==> src/rtl/hilo_div_ctrl.sv <==
// HI/LO register pair with a 32-iteration restoring divider for DIV/DIVU.
// Handshakes with EX through div_valid/div_ready and a one-cycle div_done pulse.
// MTHI/MTLO writes take priority over the divide commit on the same edge.
// Optional macro HILO_BYPASS_EN: hi_out/lo_out forward the value written at the coming edge.
module hilo_div_ctrl #(
   parameter int unsigned          DATA_W       = 32,
   parameter logic [DATA_W-1:0]    HILO_RST_VAL = '0
) (
   input  logic              clk,
   input  logic              rst,
   input  logic              div_valid,
   input  logic              div_signed,
   input  logic [DATA_W-1:0] div_dividend,
   input  logic [DATA_W-1:0] div_divisor,
   output logic              div_ready,
   output logic              div_done,
   output logic              div_busy,
   input  logic              flush,
   input  logic              mthi_we,
   input  logic              mtlo_we,
   input  logic [DATA_W-1:0] mt_wdata,
   output logic [DATA_W-1:0] hi_out,
   output logic [DATA_W-1:0] lo_out
);

   typedef enum logic [1:0] {StIdle, StBusy, StDone} state_e;

   state_e            state_q;
   logic [4:0]        cnt_q;
   logic [DATA_W-1:0] rem_q, quo_q, dvs_q;
   logic              neg_quo_q, neg_rem_q;
   logic              ready_q, busy_q, done_q;
   logic [DATA_W-1:0] hi_q, lo_q, hi_d, lo_d;

   logic              a_neg, b_neg;
   logic [DATA_W-1:0] a_abs, b_abs;
   logic [DATA_W:0]   rem_sh, diff;
   logic [DATA_W-1:0] quo_sh, res_quo, res_rem;
   logic              commit;

   // Operand magnitudes, one restoring step, and the sign-fixed final result
   always_comb begin
      a_neg   = div_signed & div_dividend[DATA_W-1];
      b_neg   = div_signed & div_divisor[DATA_W-1];
      a_abs   = a_neg ? (~div_dividend + DATA_W'(1)) : div_dividend;
      b_abs   = b_neg ? (~div_divisor + DATA_W'(1)) : div_divisor;
      rem_sh  = {rem_q, quo_q[DATA_W-1]};
      diff    = rem_sh - {1'b0, dvs_q};
      quo_sh  = {quo_q[DATA_W-2:0], 1'b0};
      res_quo = neg_quo_q ? (~quo_q + DATA_W'(1)) : quo_q;
      res_rem = neg_rem_q ? (~rem_q + DATA_W'(1)) : rem_q;
   end

   // HI/LO next value: MT write beats divide commit beats hold
   always_comb begin
      commit = (state_q == StDone) & ~flush;
      hi_d   = hi_q;
      lo_d   = lo_q;
      if (commit) begin
         hi_d = res_rem;
         lo_d = res_quo;
      end
      if (mthi_we) hi_d = mt_wdata;
      if (mtlo_we) lo_d = mt_wdata;
   end

   // Divider FSM, datapath and HI/LO state
   always_ff @(posedge clk) begin
      if (rst) begin
         state_q   <= StIdle;
         cnt_q     <= '0;
         rem_q     <= '0;
         quo_q     <= '0;
         dvs_q     <= '0;
         neg_quo_q <= 1'b0;
         neg_rem_q <= 1'b0;
         ready_q   <= 1'b1;
         busy_q    <= 1'b0;
         done_q    <= 1'b0;
         hi_q      <= HILO_RST_VAL;
         lo_q      <= HILO_RST_VAL;
      end else begin
         hi_q <= hi_d;
         lo_q <= lo_d;
         unique case (state_q)
            StIdle: begin
               if (div_valid && !flush) begin
                  rem_q     <= '0;
                  quo_q     <= a_abs;
                  dvs_q     <= b_abs;
                  neg_quo_q <= a_neg ^ b_neg;
                  neg_rem_q <= a_neg;
                  cnt_q     <= '0;
                  state_q   <= StBusy;
                  ready_q   <= 1'b0;
                  busy_q    <= 1'b1;
               end
            end
            StBusy: begin
               if (flush) begin
                  state_q <= StIdle;
                  ready_q <= 1'b1;
                  busy_q  <= 1'b0;
               end else begin
                  if (!diff[DATA_W]) begin
                     rem_q <= diff[DATA_W-1:0];
                     quo_q <= quo_sh | DATA_W'(1);
                  end else begin
                     rem_q <= rem_sh[DATA_W-1:0];
                     quo_q <= quo_sh;
                  end
                  cnt_q <= cnt_q + 5'd1;
                  if (cnt_q == 5'd31) begin
                     state_q <= StDone;
                     done_q  <= 1'b1;
                  end
               end
            end
            StDone: begin
               // Commit (or its cancellation by flush) is handled via hi_d/lo_d
               state_q <= StIdle;
               ready_q <= 1'b1;
               busy_q  <= 1'b0;
               done_q  <= 1'b0;
            end
            default: begin
               state_q <= StIdle;
               ready_q <= 1'b1;
               busy_q  <= 1'b0;
               done_q  <= 1'b0;
            end
         endcase
      end
   end

   assign div_ready = ready_q;
   assign div_busy  = busy_q;
   assign div_done  = done_q & ~flush;

`ifdef HILO_BYPASS_EN
   assign hi_out = hi_d;
   assign lo_out = lo_d;
`else
   assign hi_out = hi_q;
   assign lo_out = lo_q;
`endif

endmodule

==> config.mk <==
export PLATFORM = asap7
export DESIGN_NAME = hilo_div_ctrl
export DESIGN_NICKNAME = d
export VERILOG_FILES = /design/src/rtl/hilo_div_ctrl.sv
export SDC_FILE = /design/constraint.sdc
export NUM_CORES = 1
export LEC_CHECK = 0
export ABC_AREA = 1
export BUFFER_PORTS_ARGS = -buffer_cell BUFx2_ASAP7_75t_R
export CAP_MARGIN = 10
export CORE_AREA = 1.5 1.5 20.3 34.5
export CORNER = TC
export DETAILED_ROUTE_END_ITERATION = 8
export DIE_AREA = 0 0 21.8 36
export GPL_TIMING_DRIVEN = 0
export SLEW_MARGIN = 15
export SYNTH_ARGS = -nofsm -noshare
export SYNTH_HDL_FRONTEND = slang
export SYNTH_SLANG_ARGS = --single-unit
==> constraint.sdc <==
# times in ps, capacitances in fF
create_clock -name clk -period 520 [get_ports clk]
set_input_delay 52 -clock clk [delete_from_list [all_inputs] [get_ports clk]]
set_output_delay 52 -clock clk [all_outputs]
set_load 0.5 [all_outputs]
==> asap7_excerpts/config.mk <==
# From asap7/config.mk (excerpt)
# A value set with ?= is a default, which the design's own settings replace.
export DONT_USE_CELLS          = *x1p*_ASAP7* *xp*_ASAP7*
export DONT_USE_CELLS          += SDF* ICG*
export PLACE_DENSITY ?= 0.60
export MIN_ROUTING_LAYER       ?= M2
export MIN_CLK_ROUTING_LAYER   ?= M4
export MAX_ROUTING_LAYER       ?= M7
==> asap7_excerpts/tech.lef <==
# From asap7/lef/asap7_tech_1x_201209.lef (excerpt)
LAYER M2
  TYPE ROUTING ;
  DIRECTION HORIZONTAL ;
  WIDTH 0.018 ;
  PITCH 0.045 0.036 ;
END M2
LAYER M3
  TYPE ROUTING ;
  DIRECTION VERTICAL ;
  PITCH 0.036 ;
  WIDTH 0.018 ;
END M3
LAYER M4
  TYPE ROUTING ;
  DIRECTION HORIZONTAL ;
  PITCH 0.048 ;
  WIDTH 0.024 ;
END M4
LAYER M5
  TYPE ROUTING ;
  DIRECTION VERTICAL ;
  PITCH 0.048 ;
  WIDTH 0.024 ;
END M5
LAYER M6
  TYPE ROUTING ;
  DIRECTION HORIZONTAL ;
  PITCH 0.064 ;
  WIDTH 0.032 ;
END M6
LAYER M7
  TYPE ROUTING ;
  DIRECTION VERTICAL ;
  PITCH 0.064 ;
  WIDTH 0.032 ;
  TYPE ROUTING ;
  DIRECTION VERTICAL ;
END M7
# From asap7/lef/asap7sc7p5t_28_R_1x_220121a.lef (excerpt)
SITE asap7sc7p5t
  CLASS CORE ;
  SIZE 0.054 BY 0.270 ;
END asap7sc7p5t
==> asap7_excerpts/setRC.tcl <==
# From asap7/setRC.tcl (excerpt)
# kohm/um and fF/um, for estimates until the routed wires are extracted.
set_layer_rc -layer M2 -resistance 4.62311E-02 -capacitance 1.84542E-01
set_layer_rc -layer M3 -resistance 3.63251E-02 -capacitance 1.53955E-01
set_layer_rc -layer M4 -resistance 2.03083E-02 -capacitance 1.89434E-01
set_layer_rc -layer M5 -resistance 1.93005E-02 -capacitance 1.71593E-01
set_layer_rc -layer M6 -resistance 1.18619E-02 -capacitance 1.76146E-01
set_layer_rc -layer M7 -resistance 1.25311E-02 -capacitance 1.47030E-01
set_wire_rc -signal -resistance 3.23151E-02 -capacitance 1.73323E-01
set_wire_rc -clock -resistance 5.13971E-02 -capacitance 1.44549E-01
==> asap7_excerpts/cells.lib <==
/* Parts of the Liberty data used for synthesis and timing (excerpt, values as in the source). It
   holds, for a selection of cell families, the type with the most instances after synthesis (run
   1). It also covers part of the worst setup path after synthesis (run 1). Some of that path's arcs
   have their delay table, with only the index points near the path's slews and loads. Where several
   tables fit an arc's edges, the slowest sets its delay; tables that set no delay on this path are
   left out. The other tables are samples, cut to their first index points. Units and nominal
   conditions, the same in each file, are given once. Everything else is left out. */
/* asap7/lib/NLDM/asap7sc7p5t_AO_RVT_TT_nldm_211120.lib.gz */
library (asap7sc7p5t_AO_RVT_TT_nldm_211120) {
  delay_model : table_lookup;
  capacitive_load_unit (1,ff);
  leakage_power_unit : "1pW";
  time_unit : "1ps";
  voltage_unit : "1V";
  input_threshold_pct_fall : 50;
  input_threshold_pct_rise : 50;
  nom_temperature : 25;
  nom_voltage : 0.7;
  output_threshold_pct_fall : 50;
  output_threshold_pct_rise : 50;
  slew_lower_threshold_pct_fall : 10;
  slew_lower_threshold_pct_rise : 10;
  slew_upper_threshold_pct_fall : 90;
  slew_upper_threshold_pct_rise : 90;
  operating_conditions (PVT_0P7V_25C) {
    process : 1;
    temperature : 25;
    voltage : 0.7;
  }
  lu_table_template (delay_template_7x7_x1) {
    variable_1 : input_net_transition;
    variable_2 : total_output_net_capacitance;
  }
  power_lut_template (power_template_7x7_x1) {
    variable_1 : input_transition_time;
    variable_2 : total_output_net_capacitance;
  }
  cell (AOI21x1_ASAP7_75t_R) {
    area : 0.11664;
    leakage_power () {
      value : 126.959;
    }
    pin (Y) {
      direction : output;
      function : "(!A1 * !B) + (!A2 * !B)";
      max_capacitance : 23.04;
      timing () {
        related_pin : "B";
        timing_sense : negative_unate;
        timing_type : combinational;
        when : "(A1 * !A2)";
        cell_rise (delay_template_7x7_x1) {
          index_1 ("10, 20, 40");
          index_2 ("0.36, 0.72, 1.44");
          values ( \
            "10.3047, 11.7541, 14.7002", \
            "13.0771, 14.8806, 17.9231", \
            "16.8376, 19.17, 23.2923" \
          );
        }
      }
      internal_power () {
        related_pin : "B";
        when : "(!A1 * !A2)";
        rise_power (power_template_7x7_x1) {
          index_1 ("5, 10");
          index_2 ("0.36, 0.72, 1.44");
          values ( \
            "0.253657, 0.257604, 0.26242", \
            "0.247912, 0.252821, 0.257262" \
          );
        }
      }
    }
    pin (A1) {
      direction : input;
      capacitance : 1.11252;
    }
    pin (A2) {
      direction : input;
      capacitance : 0.963289;
    }
    pin (B) {
      direction : input;
      capacitance : 1.13437;
    }
  }
}
/* asap7/lib/NLDM/asap7sc7p5t_INVBUF_RVT_TT_nldm_220122.lib.gz */
library (asap7sc7p5t_INVBUF_RVT_TT_nldm_211120) {
  lu_table_template (delay_template_7x7_x1) {
    variable_1 : input_net_transition;
    variable_2 : total_output_net_capacitance;
  }
  cell (BUFx6f_ASAP7_75t_R) {
    area : 0.1458;
    pin (Y) {
      direction : output;
      function : "A";
      max_capacitance : 184.32;
      timing () {
        related_pin : "A";
        timing_sense : positive_unate;
        timing_type : combinational;
        cell_fall (delay_template_7x7_x1) {
          index_1 ("40, 80");
          index_2 ("2.88, 5.76, 11.52, 23.04");
          values ( \
            "27.2737, 29.6023, 33.501, 40.2615", \
            "35.5785, 38.1133, 42.1747, 49.1103" \
          );
        }
      }
    }
    pin (A) {
      direction : input;
      capacitance : 1.20287;
    }
  }
  cell (INVx1_ASAP7_75t_R) {
    area : 0.04374;
    leakage_power () {
      value : 51.1588;
    }
    pin (Y) {
      direction : output;
      function : "!A";
      max_capacitance : 46.08;
    }
    pin (A) {
      direction : input;
      capacitance : 0.619928;
    }
  }
}
/* asap7/lib/NLDM/asap7sc7p5t_OA_RVT_TT_nldm_211120.lib.gz */
library (asap7sc7p5t_OA_RVT_TT_nldm_211120) {
  lu_table_template (delay_template_7x7_x1) {
    variable_1 : input_net_transition;
    variable_2 : total_output_net_capacitance;
  }
  cell (OAI21x1_ASAP7_75t_R) {
    area : 0.11664;
    pin (Y) {
      direction : output;
      function : "(!A1 * !A2) + (!B)";
      max_capacitance : 46.08;
      timing () {
        related_pin : "A2";
        timing_sense : negative_unate;
        timing_type : combinational;
        cell_rise (delay_template_7x7_x1) {
          index_1 ("5, 10, 20, 40");
          index_2 ("0.72, 1.44, 2.88, 5.76");
          values ( \
            "10.3322, 13.1683, 18.7966, 29.9517", \
            "11.6909, 14.5349, 20.1832, 31.3675", \
            "14.1583, 17.2087, 22.8561, 34.0502", \
            "17.7709, 21.4119, 27.9083, 39.3948" \
          );
        }
      }
    }
    pin (A1) {
      direction : input;
      capacitance : 1.1124;
    }
    pin (A2) {
      direction : input;
      capacitance : 0.952497;
    }
    pin (B) {
      direction : input;
      capacitance : 1.25069;
    }
  }
}
/* asap7/lib/NLDM/asap7sc7p5t_SEQ_RVT_TT_nldm_220123.lib */
library (asap7sc7p5t_SEQ_RVT_TT_nldm_220123) {
  lu_table_template (delay_template_7x7) {
    variable_1 : input_net_transition;
    variable_2 : total_output_net_capacitance;
  }
  cell (DFFHQNx1_ASAP7_75t_R) {
    area : 0.2916;
    pin (QN) {
      direction : output;
      function : "IQN";
      max_capacitance : 46.08;
      timing () {
        related_pin : "CLK";
        timing_sense : non_unate;
        timing_type : rising_edge;
        cell_fall (delay_template_7x7) {
          index_1 ("5, 10, 20");
          index_2 ("1.44, 2.88, 5.76");
          values ( \
            "50.6291, 58.9449, 71.3712", \
            "52.3665, 60.6831, 73.1098", \
            "55.6394, 63.9543, 76.3841" \
          );
        }
      }
    }
    pin (CLK) {
      direction : input;
      capacitance : 0.474736;
    }
    pin (D) {
      direction : input;
      capacitance : 0.558822;
    }
    ff (IQN,IQNN) {
      clocked_on : "CLK";
      next_state : "!D";
    }
  }
}
/* asap7/lib/NLDM/asap7sc7p5t_SIMPLE_RVT_TT_nldm_211120.lib.gz */
library (asap7sc7p5t_SIMPLE_RVT_TT_nldm_211120) {
  lu_table_template (delay_template_7x7_x1) {
    variable_1 : input_net_transition;
    variable_2 : total_output_net_capacitance;
  }
  cell (NAND2x1_ASAP7_75t_R) {
    area : 0.08748;
    leakage_power () {
      value : 91.2355;
    }
    pin (Y) {
      direction : output;
      function : "(!A) + (!B)";
      max_capacitance : 46.08;
      timing () {
        related_pin : "B";
        timing_sense : negative_unate;
        timing_type : combinational;
        cell_fall (delay_template_7x7_x1) {
          index_1 ("10, 20, 40, 80");
          index_2 ("0.72, 1.44");
          values ( \
            "8.14373, 10.2745", \
            "10.2158, 13.1088", \
            "12.9037, 16.8992", \
            "15.9811, 21.3879" \
          );
        }
      }
    }
    pin (A) {
      direction : input;
      capacitance : 0.990183;
    }
    pin (B) {
      direction : input;
      capacitance : 0.990331;
    }
  }
  cell (XOR2x2_ASAP7_75t_R) {
    area : 0.16038;
    pin (Y) {
      direction : output;
      function : "(A * !B) + (!A * B)";
      max_capacitance : 92.16;
      timing () {
        related_pin : "A";
        timing_sense : negative_unate;
        timing_type : combinational;
        when : "B";
        cell_fall (delay_template_7x7_x1) {
          index_1 ("10, 20, 40");
          index_2 ("5.76, 11.52");
          values ( \
            "35.8752, 45.5044", \
            "38.6542, 48.2686", \
            "42.6306, 52.1919" \
          );
        }
      }
    }
    pin (A) {
      direction : input;
      capacitance : 0.920837;
    }
    pin (B) {
      direction : input;
      capacitance : 0.972031;
    }
  }
}
== The excerpt's cells in the synthesized netlist (run 1) ==
{| class="wikitable"
|+ Cells by type
! cell !! number !! area of all instances (um^2)
|-
| AOI21x1 || 253 || 29.510
|-
| INVx1 || 242 || 10.585
|-
| NAND2x1 || 230 || 20.120
|-
| DFFHQNx1 || 172 || 50.155
|-
| OAI21x1 || 103 || 12.014
|-
| XOR2x2 || 83 || 13.312
|-
| BUFx6f || 8 || 1.166
|-
| other types (31) || 805 || 82.100
|-
| all cells || 1896 || 218.962
|}

== Slew, load and delay along the worst setup path after synthesis (run 1) ==
No wires, ideal clock.

* Path type: register -> register
* Clock arrival at the launching flip-flop: 0.0 ps

{| class="wikitable"
|+ Arc by arc
! cell !! arc !! edge in and out !! slew at the input (ps) !! fanout !! load capacitance (fF) !! cell delay (ps) !! output arrival (ps)
|-
| DFFHQNx1 || CLK -> QN || rise -> fall || 0.0 || 5 || 4.41 || 63.8 || 63.8
|-
| INVx1 || A -> Y || fall -> rise || 44.6 || 2 || 2.15 || 25.5 || 89.3
|-
| NOR2x1 || B -> Y || rise -> fall || 29.8 || 2 || 1.61 || 17.8 || 107.1
|-
| INVx1 || A -> Y || fall -> rise || 22.6 || 1 || 1.49 || 16.2 || 123.3
|-
| FAx1 || CI -> CON || rise -> fall || 18.9 || 2 || 1.75 || 24.7 || 148.0
|-
| AOI21x1 || B -> Y || fall -> rise || 39.8 || 1 || 0.95 || 20.5 || 168.5
|-
| OAI21x1 || A2 -> Y || rise -> fall || 23.3 || 2 || 1.90 || 15.5 || 184.0
|-
| OAI21x1 || A2 -> Y || fall -> rise || 19.0 || 4 || 3.89 || 26.5 || 210.5
|-
| AOI21x1 || A1 -> Y || rise -> fall || 41.4 || 3 || 2.74 || 24.8 || 235.3
|-
| OAI21x1 || A2 -> Y || fall -> rise || 28.9 || 3 || 2.87 || 25.1 || 260.4
|-
| XOR2x2 || A -> Y || rise -> fall || 34.4 || 10 || 10.04 || 48.6 || 309.0
|-
| BUFx6f || A -> Y || fall -> fall || 40.2 || 10 || 9.62 || 32.3 || 341.3
|-
| AOI21x1 || A2 -> Y || fall -> rise || 16.5 || 1 || 0.99 || 14.4 || 355.6
|-
| NAND2x1 || B -> Y || rise -> fall || 28.6 || 1 || 0.96 || 12.5 || 368.1
|-
| AOI21x1 || A2 -> Y || fall -> rise || 14.4 || 1 || 0.56 || 12.0 || 380.2
|}

* Arrival: 380.2 ps
* Data required time: 498.5 ps
* Slack: 118.3 ps

==> results of run 1 <==
[timing repair]
action / in CTS / in global routing
setup endpoints to repair: 7 / 1
hold buffers: 22 / 0
resized for setup: 1 / 1
endpoints found under the hold margin: 29 / 0
cloned: 0 / 0
[cell usage in the layout (no fill, tap or decap), types with 3 or more instances in the layout]
master / n
AND4x1: 10
XOR2x1: 3
OAI22x1: 3
NAND2x2: 4
OAI21x1: 103
OA21x2: 112
NAND2x1: 230
BUFx24: 3
NOR3x1: 6
BUFx16f: 16
INVx1: 241
NOR2x1: 149
OA211x2: 5
BUFx4f: 6
AOI22x1: 21
OR4x1: 4
XOR2x2: 83
OR2x2: 11
AO22x1: 43
BUFx3: 11
NOR2x2: 4
AND2x2: 60
INVx2: 10
OR3x1: 15
DFFHQNx1: 171
AOI211x1: 6
BUFx6f: 8
NAND3x1: 28
AND3x1: 47
AOI21x1: 253
XNOR2x2: 33
BUFx2: 266
AO21x1: 127
AOI221x1: 11
[per-stage QoR]
step	TNS [ps]	area, sq um	instances	utilization [%]	hold WS [ps]
after floorplan	0	219	1896	-	51.4
after global placement	0	238	2306	38.9	53.3
after detailed placement	-1.89	238	2306	38.9	53.4
after CTS	0	248	2359	40.4	0.224
after global routing	0	248	2359	40.4	2.84
final	0	248	2359	40.4	5.92
[routing by layer]
| metal | share of wire (%) | global-route usage, % | vias to the layer above |
|---|---|---|---|
| M1 | - | - | 6680 |
| M2 | 30 | 16.8 | 9675 |
| M3 | 60 | 26.2 | 791 |
| M4 | 5.9 | 1.72 | 156 |
| M5 | 4.1 | 3.12 | 0 |
| M6 | 0 | 0 | 0 |
| M7 | 0 | 0 | - |
[cell type report]
cell class,count,area (sq um),area share [%]
well taps,242,7.06,2.85
clock inverters,5,0.467,0.188
plain buffers,97,7.98,3.22
inverters,251,11.1,4.49
multi-input cells,1376,150,60.5
clock buffers,26,7.23,2.92
repair buffers,190,13.9,5.59
flip-flops and latches,172,50.2,20.3
[worst max-delay path, stage by stage, from the launching register on]
cell and delay [ps]:
DFFHQNx2 83, INVx2 31, NOR2x1 24, INVx1 18, FAx1 27, AOI21x1 22
OAI21x1 19, OAI21x1 33, AOI21x1 32, OAI21x1 30, XOR2x2 53, BUFx6f 37
AOI21x1 18, NAND2x1 14, AOI21x1 13
[state kept, by name, indices dropped and copies added (netlist names)]
| register | cells |
|---|---|
| lo_out | 32 |
| rem_q | 32 |
| dvs_q | 32 |
| cnt_q | 5 |
| state_q | 2 |
| div_busy | 1 |
| hi_out | 32 |
| neg_quo_q | 1 |
| neg_rem_q | 1 |
| done_q | 1 |
| div_ready | 1 |
| quo_q | 32 |
[power by group through the flow]
stage | Clock [W] | Combinational, W | Sequential [W]
floorplan | 0 | 0.000270 | 0.000450
global placement | 0 | 0.000340 | 0.000454
detailed placement | 0 | 0.000342 | 0.000454
CTS | 0.000476 | 0.000346 | 0.000443
global route | 0.000487 | 0.000359 | 0.000444
finish | 0.000476 | 0.000345 | 0.000443
[cells in the mapped netlist, drive strengths merged]
cell	number	area (sq um)
XNOR2	33	5.29
DFFHQN	172	50.2
AOI221	11	2.25
NAND2	234	20.7
NOR3	6	0.962
OAI22	3	0.437
AO21	127	11.1
OA21	112	11.4
OR4	4	0.408
INV	251	11.1
AOI211	6	1.05
AO32	2	0.233
AO22	43	5.64
OR2	11	0.962
AND3	47	4.11
AND4	10	1.02
XOR2	86	13.8
AND5	1	0.117
AND2	60	5.25
AOI22	21	3.06
NAND3	28	4.49
OR5	1	0.117
OR3	15	1.31
AOI21	253	29.5
BUF	97	7.98
NOR2	153	13.6
OAI21	103	12.0
FA	1	0.204
OA211	5	0.583
[worst paths after layout]
check                            to  slack (ps)  cells after the start                   start
max           rem_q[6]$_SDFFE_PP0P_          23                     14  quo_q[31]$_SDFFE_PP0P_
min          dvs_q[22]$_SDFFE_PP0P_           6                      3         div_divisor[22]
max reg2reg   rem_q[6]$_SDFFE_PP0P_          23                     14  quo_q[31]$_SDFFE_PP0P_
min reg2reg   cnt_q[3]$_SDFFE_PP0P_          53                      1   cnt_q[3]$_SDFFE_PP0P_
[cells by family after synthesis]
logic type | after synthesis | share of synthesized area, %
AO/OA/AOI/OAI | 686 | 35.3
XOR/XNOR | 119 | 8.74
adder cells (fa/ha/maj) | 1 | 0.0932
buffers and inverters | 348 | 8.72
flip-flops | 172 | 22.9
AND/OR/NAND/NOR | 570 | 24.2
==> run summary, run 1 <==
The run finished with clean final reports. The wire-length estimate of the detail-placed layout is 5820 microns. The number of antenna diodes in the final layout is 0. The M3 wire length is 4050 microns. The count of pins over their slew limit was 0. The total clock sinks is 172. The residual antenna-violating net count after detailed routing came out at 0.

The via count of the first global-routing pass came to 16200. The H-tree was split into 4 levels. The worst setup path is captured at a flip-flop. The total CTS buffers came out at 17.

The routed length on M2 came out at 1980 microns. The starting density of the core came out at 35.8%. The first global-routing pass estimated 9630 microns of wire.

The overall fraction of global-route tracks in use came out at 10.1%. The clock slew seen by the registers of the worst setup and hold paths came out at 15 ps. OpenSTA, run right after detailed placement, puts the worst setup slack at -1.89 ps.

At the pin with the least slew margin, the transition time is 151 ps. The min-delay analysis places its worst path in the category in2reg. Compared with the post-synthesis result, the final layout area differs by 13.1%. The initialized floorplan defines 121 standard-cell rows. The global placement routability congestion came out at 0.623. In the post-route analysis, the smallest setup slack over all paths is 22.9 ps. The synthesis warning total is 1. The number of port buffers is 168. The maximum VDD drop came out at 3.01 mV. The sequential area share after synthesis came out at 22.9%. Net switching is 31.7% of the power. The time the worst path needs with I/O delays and setup is 497 ps. The die span in y came out at 36 microns. The total power after layout is 0.00126 W.

The portion of the clock cycle consumed by the worst path in the final layout is 95.6%. The worst setup path is of the reg2reg kind. The arrival time of data at the critical path endpoint is 560 ps. The routed wirelength normalized by instance count is 2.84 microns. Cell internal power was estimated by the tool at 0.000863 W. The pin count of the biggest net entering global routing is 17. The tool flagged a number of max-cap violations equal to 0.

The power density normalized to cell area is 5100 nW/um^2. In this run, the number of DRC markers left after iteration 0 of detailed routing was 200. The area of the core came out at 612 sq um. Combinational cells account for 27.3% of the total power. For this run the aggregate overflow at the end of global routing stands at 0. The overall routed net length is 6700 microns.

Counting along the longest clock path gives a buffer depth of 2. The number of setup violations in the final report is 0. The final-layout fill cell count came out at 3140. Synthesis inferred 172 register bits. The root buffer cell chosen for the clock tree is BUFx8. The worst setup path is launched from a flip-flop. The clock latency on the worst-skew pair came out at 83 ps. The clock network accounts for 37.6% of the total power.

STA puts the critical path data required time at 583 ps. The via total after detailed routing came out at 17300. The maximum clock rate is 2010 MHz.

The horizontal extent of the die came out at 21.8 microns. The maximum fanout along the worst path came out at 10. The cell count after synthesis came out at 1896. The leakage power total is 222 nW. The net switching power of the design is 0.000400 W. The number of search-and-repair iterations in the first detailed-routing pass is 4.

The number of hold-slack violations in the final timing report was 0. The mean instance size in the synthesized netlist came out at 0.115 sq um. Synthesis instantiated 38 different standard cells from the library. Post-CTS timing repair inserted 0 buffers for setup. The relative contribution of sequential cells to total power is 35.0%. The net count of the finished layout is 2209. The cell area after synthesis came out at 219 sq um. The number of ports placed on the die boundary is 170. The fraction of layout instances using a drive strength above 1 came out at 30.3%. The max-slew headroom at the worst pin is 52.8%.

Setup repair after global routing left no endpoint under its margin. The total die area is 785 sq um. The number of vias per cell came out at 7.33. Detailed routing placed a total of 393 microns of wire on M4.

The TritonCTS clock tree is done. The DRC violation count after routing is 0. The total nets after synthesis came out at 2000.

The final clock skew came out at 8.50 ps.
Note: power is estimated with default switching activity, not from simulation.
==> run 2, diff against run 1 <==
--- a/config.mk
+++ b/config.mk
@@ -5,13 +5,12 @@
 export SDC_FILE = /design/constraint.sdc
 export NUM_CORES = 1
 export LEC_CHECK = 0
-export ABC_AREA = 1
 export BUFFER_PORTS_ARGS = -buffer_cell BUFx2_ASAP7_75t_R
 export CAP_MARGIN = 10
-export CORE_AREA = 1.5 1.5 20.3 34.5
+export CORE_AREA = 1.5 1.5 19.4 33
 export CORNER = TC
 export DETAILED_ROUTE_END_ITERATION = 8
-export DIE_AREA = 0 0 21.8 36
+export DIE_AREA = 0 0 20.9 34.5
 export GPL_TIMING_DRIVEN = 0
 export SLEW_MARGIN = 15
 export SYNTH_ARGS = -nofsm -noshare
==> run summary, run 2 <==
On the final layout, the worst hold slack is 4.96 ps. The top flip-flop cell by instance count after synthesis is DFFHQNx1. The leakage power total is 216 nW. The total nets after synthesis came out at 1754. The power density normalized to cell area came out at 5360 nW/um^2. The clock passes through at most 2 buffers.

The flow ran to the end, and the final reports show no timing, DRC or antenna violations. STA classifies the critical path startpoint as a flip-flop. The worst-case register-to-register setup slack is 18 ps. At the end of the flow, the number of nets in the layout was 1941. The die span in y is 34.5 microns. The share of total power consumed by net switching came out at 29.5%.

The total CTS buffers is 17. Summing the sequential cell areas from Yosys gives 25.2% of the chip area. The first global-routing pass estimated 8820 microns of wire. The horizontal extent of the die came out at 20.9 microns.

The max-slew headroom at the worst pin is 71.6%. The kind of cell adding the most delay to the critical path is compound AO/OA/AOI/OAI gates. The number of hold buffers added after CTS was 1. The worst register-to-register path begins at rem_q[0]$_SDFFE_PP0P_. Entering global routing, the biggest net connects 17 pins.

The total length of routed M4 wires came out at 445 microns. The number of hold-slack violations in the final timing report came to 0. The number of vias per cell came out at 7.88.

The critical path goes through BUFx2 -> INVx1 -> FAx1 -> INVx1 -> MAJx2 -> MAJx2 -> AO21x2 -> AO211x2 -> AO221x1 -> AOI22x1 -> BUFx4f -> AO32x1 -> AO31x2. In this run the count of I/O pins placed on the die edge is 170. The min-delay analysis places its worst path in the category in2reg. The maximum clock rate is 1990 MHz. The number of inserted diodes is 0.

The routed length on M2 came out at 1990 microns. After synthesis, the share of flip-flops with an asynchronous set or reset is 0%. The DRC violation count after routing came out at 0. The count of H-tree levels built during CTS is 4. From synthesis to final layout, the design area changed by 13.3%. The worst setup path is captured at a flip-flop. In the post-synthesis netlist, the biggest area contributors are DFFHQNx1 (25%), XNOR2x2 (10%), OA211x2 (6.5%). The number of core rows came out at 116.

The synthesized netlist occupies a cell area of 199 sq um. The clock network burns 37.5% of the power. The proportion of netlist area held by the largest area contributor is 25.2%.

The final clock skew is 9.90 ps. The start point of the worst hold path is div_divisor[22]. The total clock sinks is 172. The final global-route overflow total is 0.

The delay of the slowest cell on the worst path is 49 ps. The worst hold path terminates at dvs_q[22]$_SDFFE_PP0P_. Cells fill 40.3% of the core in the end. CTS placed an instance of BUFx8 at the clock tree root. In this run, the combinational gates consume 25.8% of the power.

The count of pins over their slew limit is 0. The fraction of layout instances using a drive strength above 1 is 45.1%. The number of instances resized during post-cts repair came out at 0. The global routing M3 resource utilization is 24.2%. Buffers placed on the I/O ports in this run total 167. The global placement routability congestion is 0.624. The worst register-to-register path has a depth of 13. The final total negative setup slack is 0 ps. The worst-case IR drop observed on VDD is 3.26 mV. Clock latency on the worst-skew pair, taken at its later pin, is 84 ps. The number of search-and-repair iterations in the first detailed-routing pass came out at 4.

In this run the worst path has a maximum fanout of 10. The global routing stage identified its most utilized layer as M3. The residual antenna-violating net count after detailed routing is 0. The region available for standard cell placement spans 560 sq um. The data required time at the worst endpoint is 586 ps.

The setup path with the least slack is of type reg2reg. The total die area came out at 721 sq um. Wire segments on M3 add up to 3490 microns in the final route. The unique cell type count in the Yosys netlist is 44.

The routed wirelength normalized by instance count came out at 2.95 microns. The cell depth of the worst hold path is 3. The final-layout fill cell count came out at 2948.

The overall routed net length is 6130 microns. After clock tree synthesis, the setup repair step added 0 buffers. The endpoint identified for the worst register-to-register timing path is rem_q[31]$_SDFFE_PP0P_. In this run, synthesis produced a sequential element count of 172. After clock tree synthesis, the clock-pin slew on the worst setup and hold paths is 14 ps. The post-synthesis instance total came out at 1650. The slew of the pin with the lowest slew margin came out at 90.9 ps. In the global route stage, M2 resource usage came out at 18.8%.

The post-detailed-placement half-perimeter wirelength is 5130 microns. The synthesis warning total is 1. The buffer and inverter count on the worst path came out at 4. By instance count, the leading cell after synthesis is DFFHQNx1. The M4 usage in global routing is 2.20%. The overall fraction of global-route tracks in use is 10.0%. The relative contribution of sequential cells to total power is 36.7%. The net switching power of the design is 0.000357 W.

Leaving out fill and tap cells, the most frequent cells in the layout are BUFx2 (272), DFFHQNx1 (172), INVx1 (133). The leading cell type in the layout, fill and taps excluded is BUFx2. The cell taking the most area after synthesis is DFFHQNx1. For the finished layout, the period the worst path requires is 502 ps. The internal power came out at 0.000851 W. The first-iteration detailed-routing DRC count came out at 329. The portion of the clock cycle consumed by the worst path in the final layout is 96.6%. Each instance of the synthesized netlist takes up on average 0.121 sq um.

Setup repair after global routing left no endpoint under its margin. The TritonCTS clock tree is done. The max-capacitance violation count came out at 0. The via count of the first global-routing pass is 14800. Sorting the synthesized cells by how often they occur yields DFFHQNx1 (172), INVx1 (133), XNOR2x2 (124), AO21x1 (121), OR3x1 (118). The starting density of the core came out at 35.6%. The slowest stage of the critical path belongs to the cell DFFHQNx1. STA puts the critical path data arrival time at 568 ps. The number of setup violations in the final report is 0.

The via total after detailed routing came out at 16400.
## run 2: cell types whose count changed in the layout (fill, tap and decap cells not counted), moves of 42 or more
cell / delta
OAI21x1: -60
XOR2x2: -47
NOR2x1: -87
NAND2x1: -115
AND2x2: +42
OA211x2: +106
OA21x2: -42
INVx1: -108
AOI21x1: -233
OR3x1: +103
XNOR2x2: +91
## run 2: worst max path at each step
| stage | startpoint | endpoint | slack (ps) | cells after the start |
|---|---|---|---|---|
| after CTS | rem_q[0]$_SDFFE_PP0P_ | rem_q[25]$_SDFFE_PP0P_ | 21 | 13 |
| after global routing | rem_q[0]$_SDFFE_PP0P_ | rem_q[25]$_SDFFE_PP0P_ | 2 | 13 |
| after detailed placement | rem_q[0]$_SDFFE_PP0P_ | rem_q[25]$_SDFFE_PP0P_ | 18 | 13 |
| after floorplan | rem_q[0]$_SDFFE_PP0P_ | rem_q[25]$_SDFFE_PP0P_ | 60 | 13 |
| final | rem_q[0]$_SDFFE_PP0P_ | rem_q[31]$_SDFFE_PP0P_ | 18 | 13 |
| after global placement | rem_q[0]$_SDFFE_PP0P_ | rem_q[25]$_SDFFE_PP0P_ | 21 | 13 |
## run 2: cell type report
cell class              instances  area [sq um]  area share [%]
well taps                     232          6.77            3.00
clock inverters                 9          1.12           0.498
plain buffers                 121          9.27            4.11
inverters                     134          5.88            2.60
clock buffers                  21          6.33            2.80
multi-input cells            1223           134            59.3
flip-flops and latches        172          50.2            22.2
repair buffers                168          12.2            5.43
## run 2: tightest hold or removal path: stages
cell and delay (ps):
BUFx2 15, XNOR2x2 23, AOI21x1 8
## run 2: power groups by stage
stage	Sequential, W	Combinational [W]	Clock [W]
after floorplan	0.000450	0.000246	0
after global placement	0.000455	0.000308	0
after detailed placement	0.000455	0.000310	0
after CTS	0.000444	0.000311	0.000455
after global routing	0.000445	0.000323	0.000467
final	0.000444	0.000312	0.000453
## run 2: metrics by stage
stage | setup WS, ps | cell area, sq um | std cells | power, W
2_1_floorplan | 60.1 | 199 | 1650 | 0.000696
3_3_place_gp | 21.4 | 218 | 2049 | 0.000763
3_5_place_dp | 17.9 | 218 | 2049 | 0.000765
4_1_cts | 21.2 | 226 | 2080 | 0.00121
5_1_grt | 1.58 | 226 | 2080 | 0.00124
6_report | 17.6 | 226 | 2080 | 0.00121
## run 2: logic make-up after synthesis
kind of cell | after synthesis | synth area share, %
xor gates and xnor gates | 166 | 13.4
adders and majority gates | 13 | 0.893
DFF | 172 | 25.2
and+or+nand+nor | 571 | 25.8
AOI/OAI and AO/OA | 473 | 27.1
buffers and inverters | 255 | 7.61
## run 2: routing by layer
layer  vias up  part of all wire [%]
M1        6145                     -
M2        9157                    33
M4         145                   7.3
M6           0                     0
M7           -                     0
M3         938                    57
M5           2                   3.2
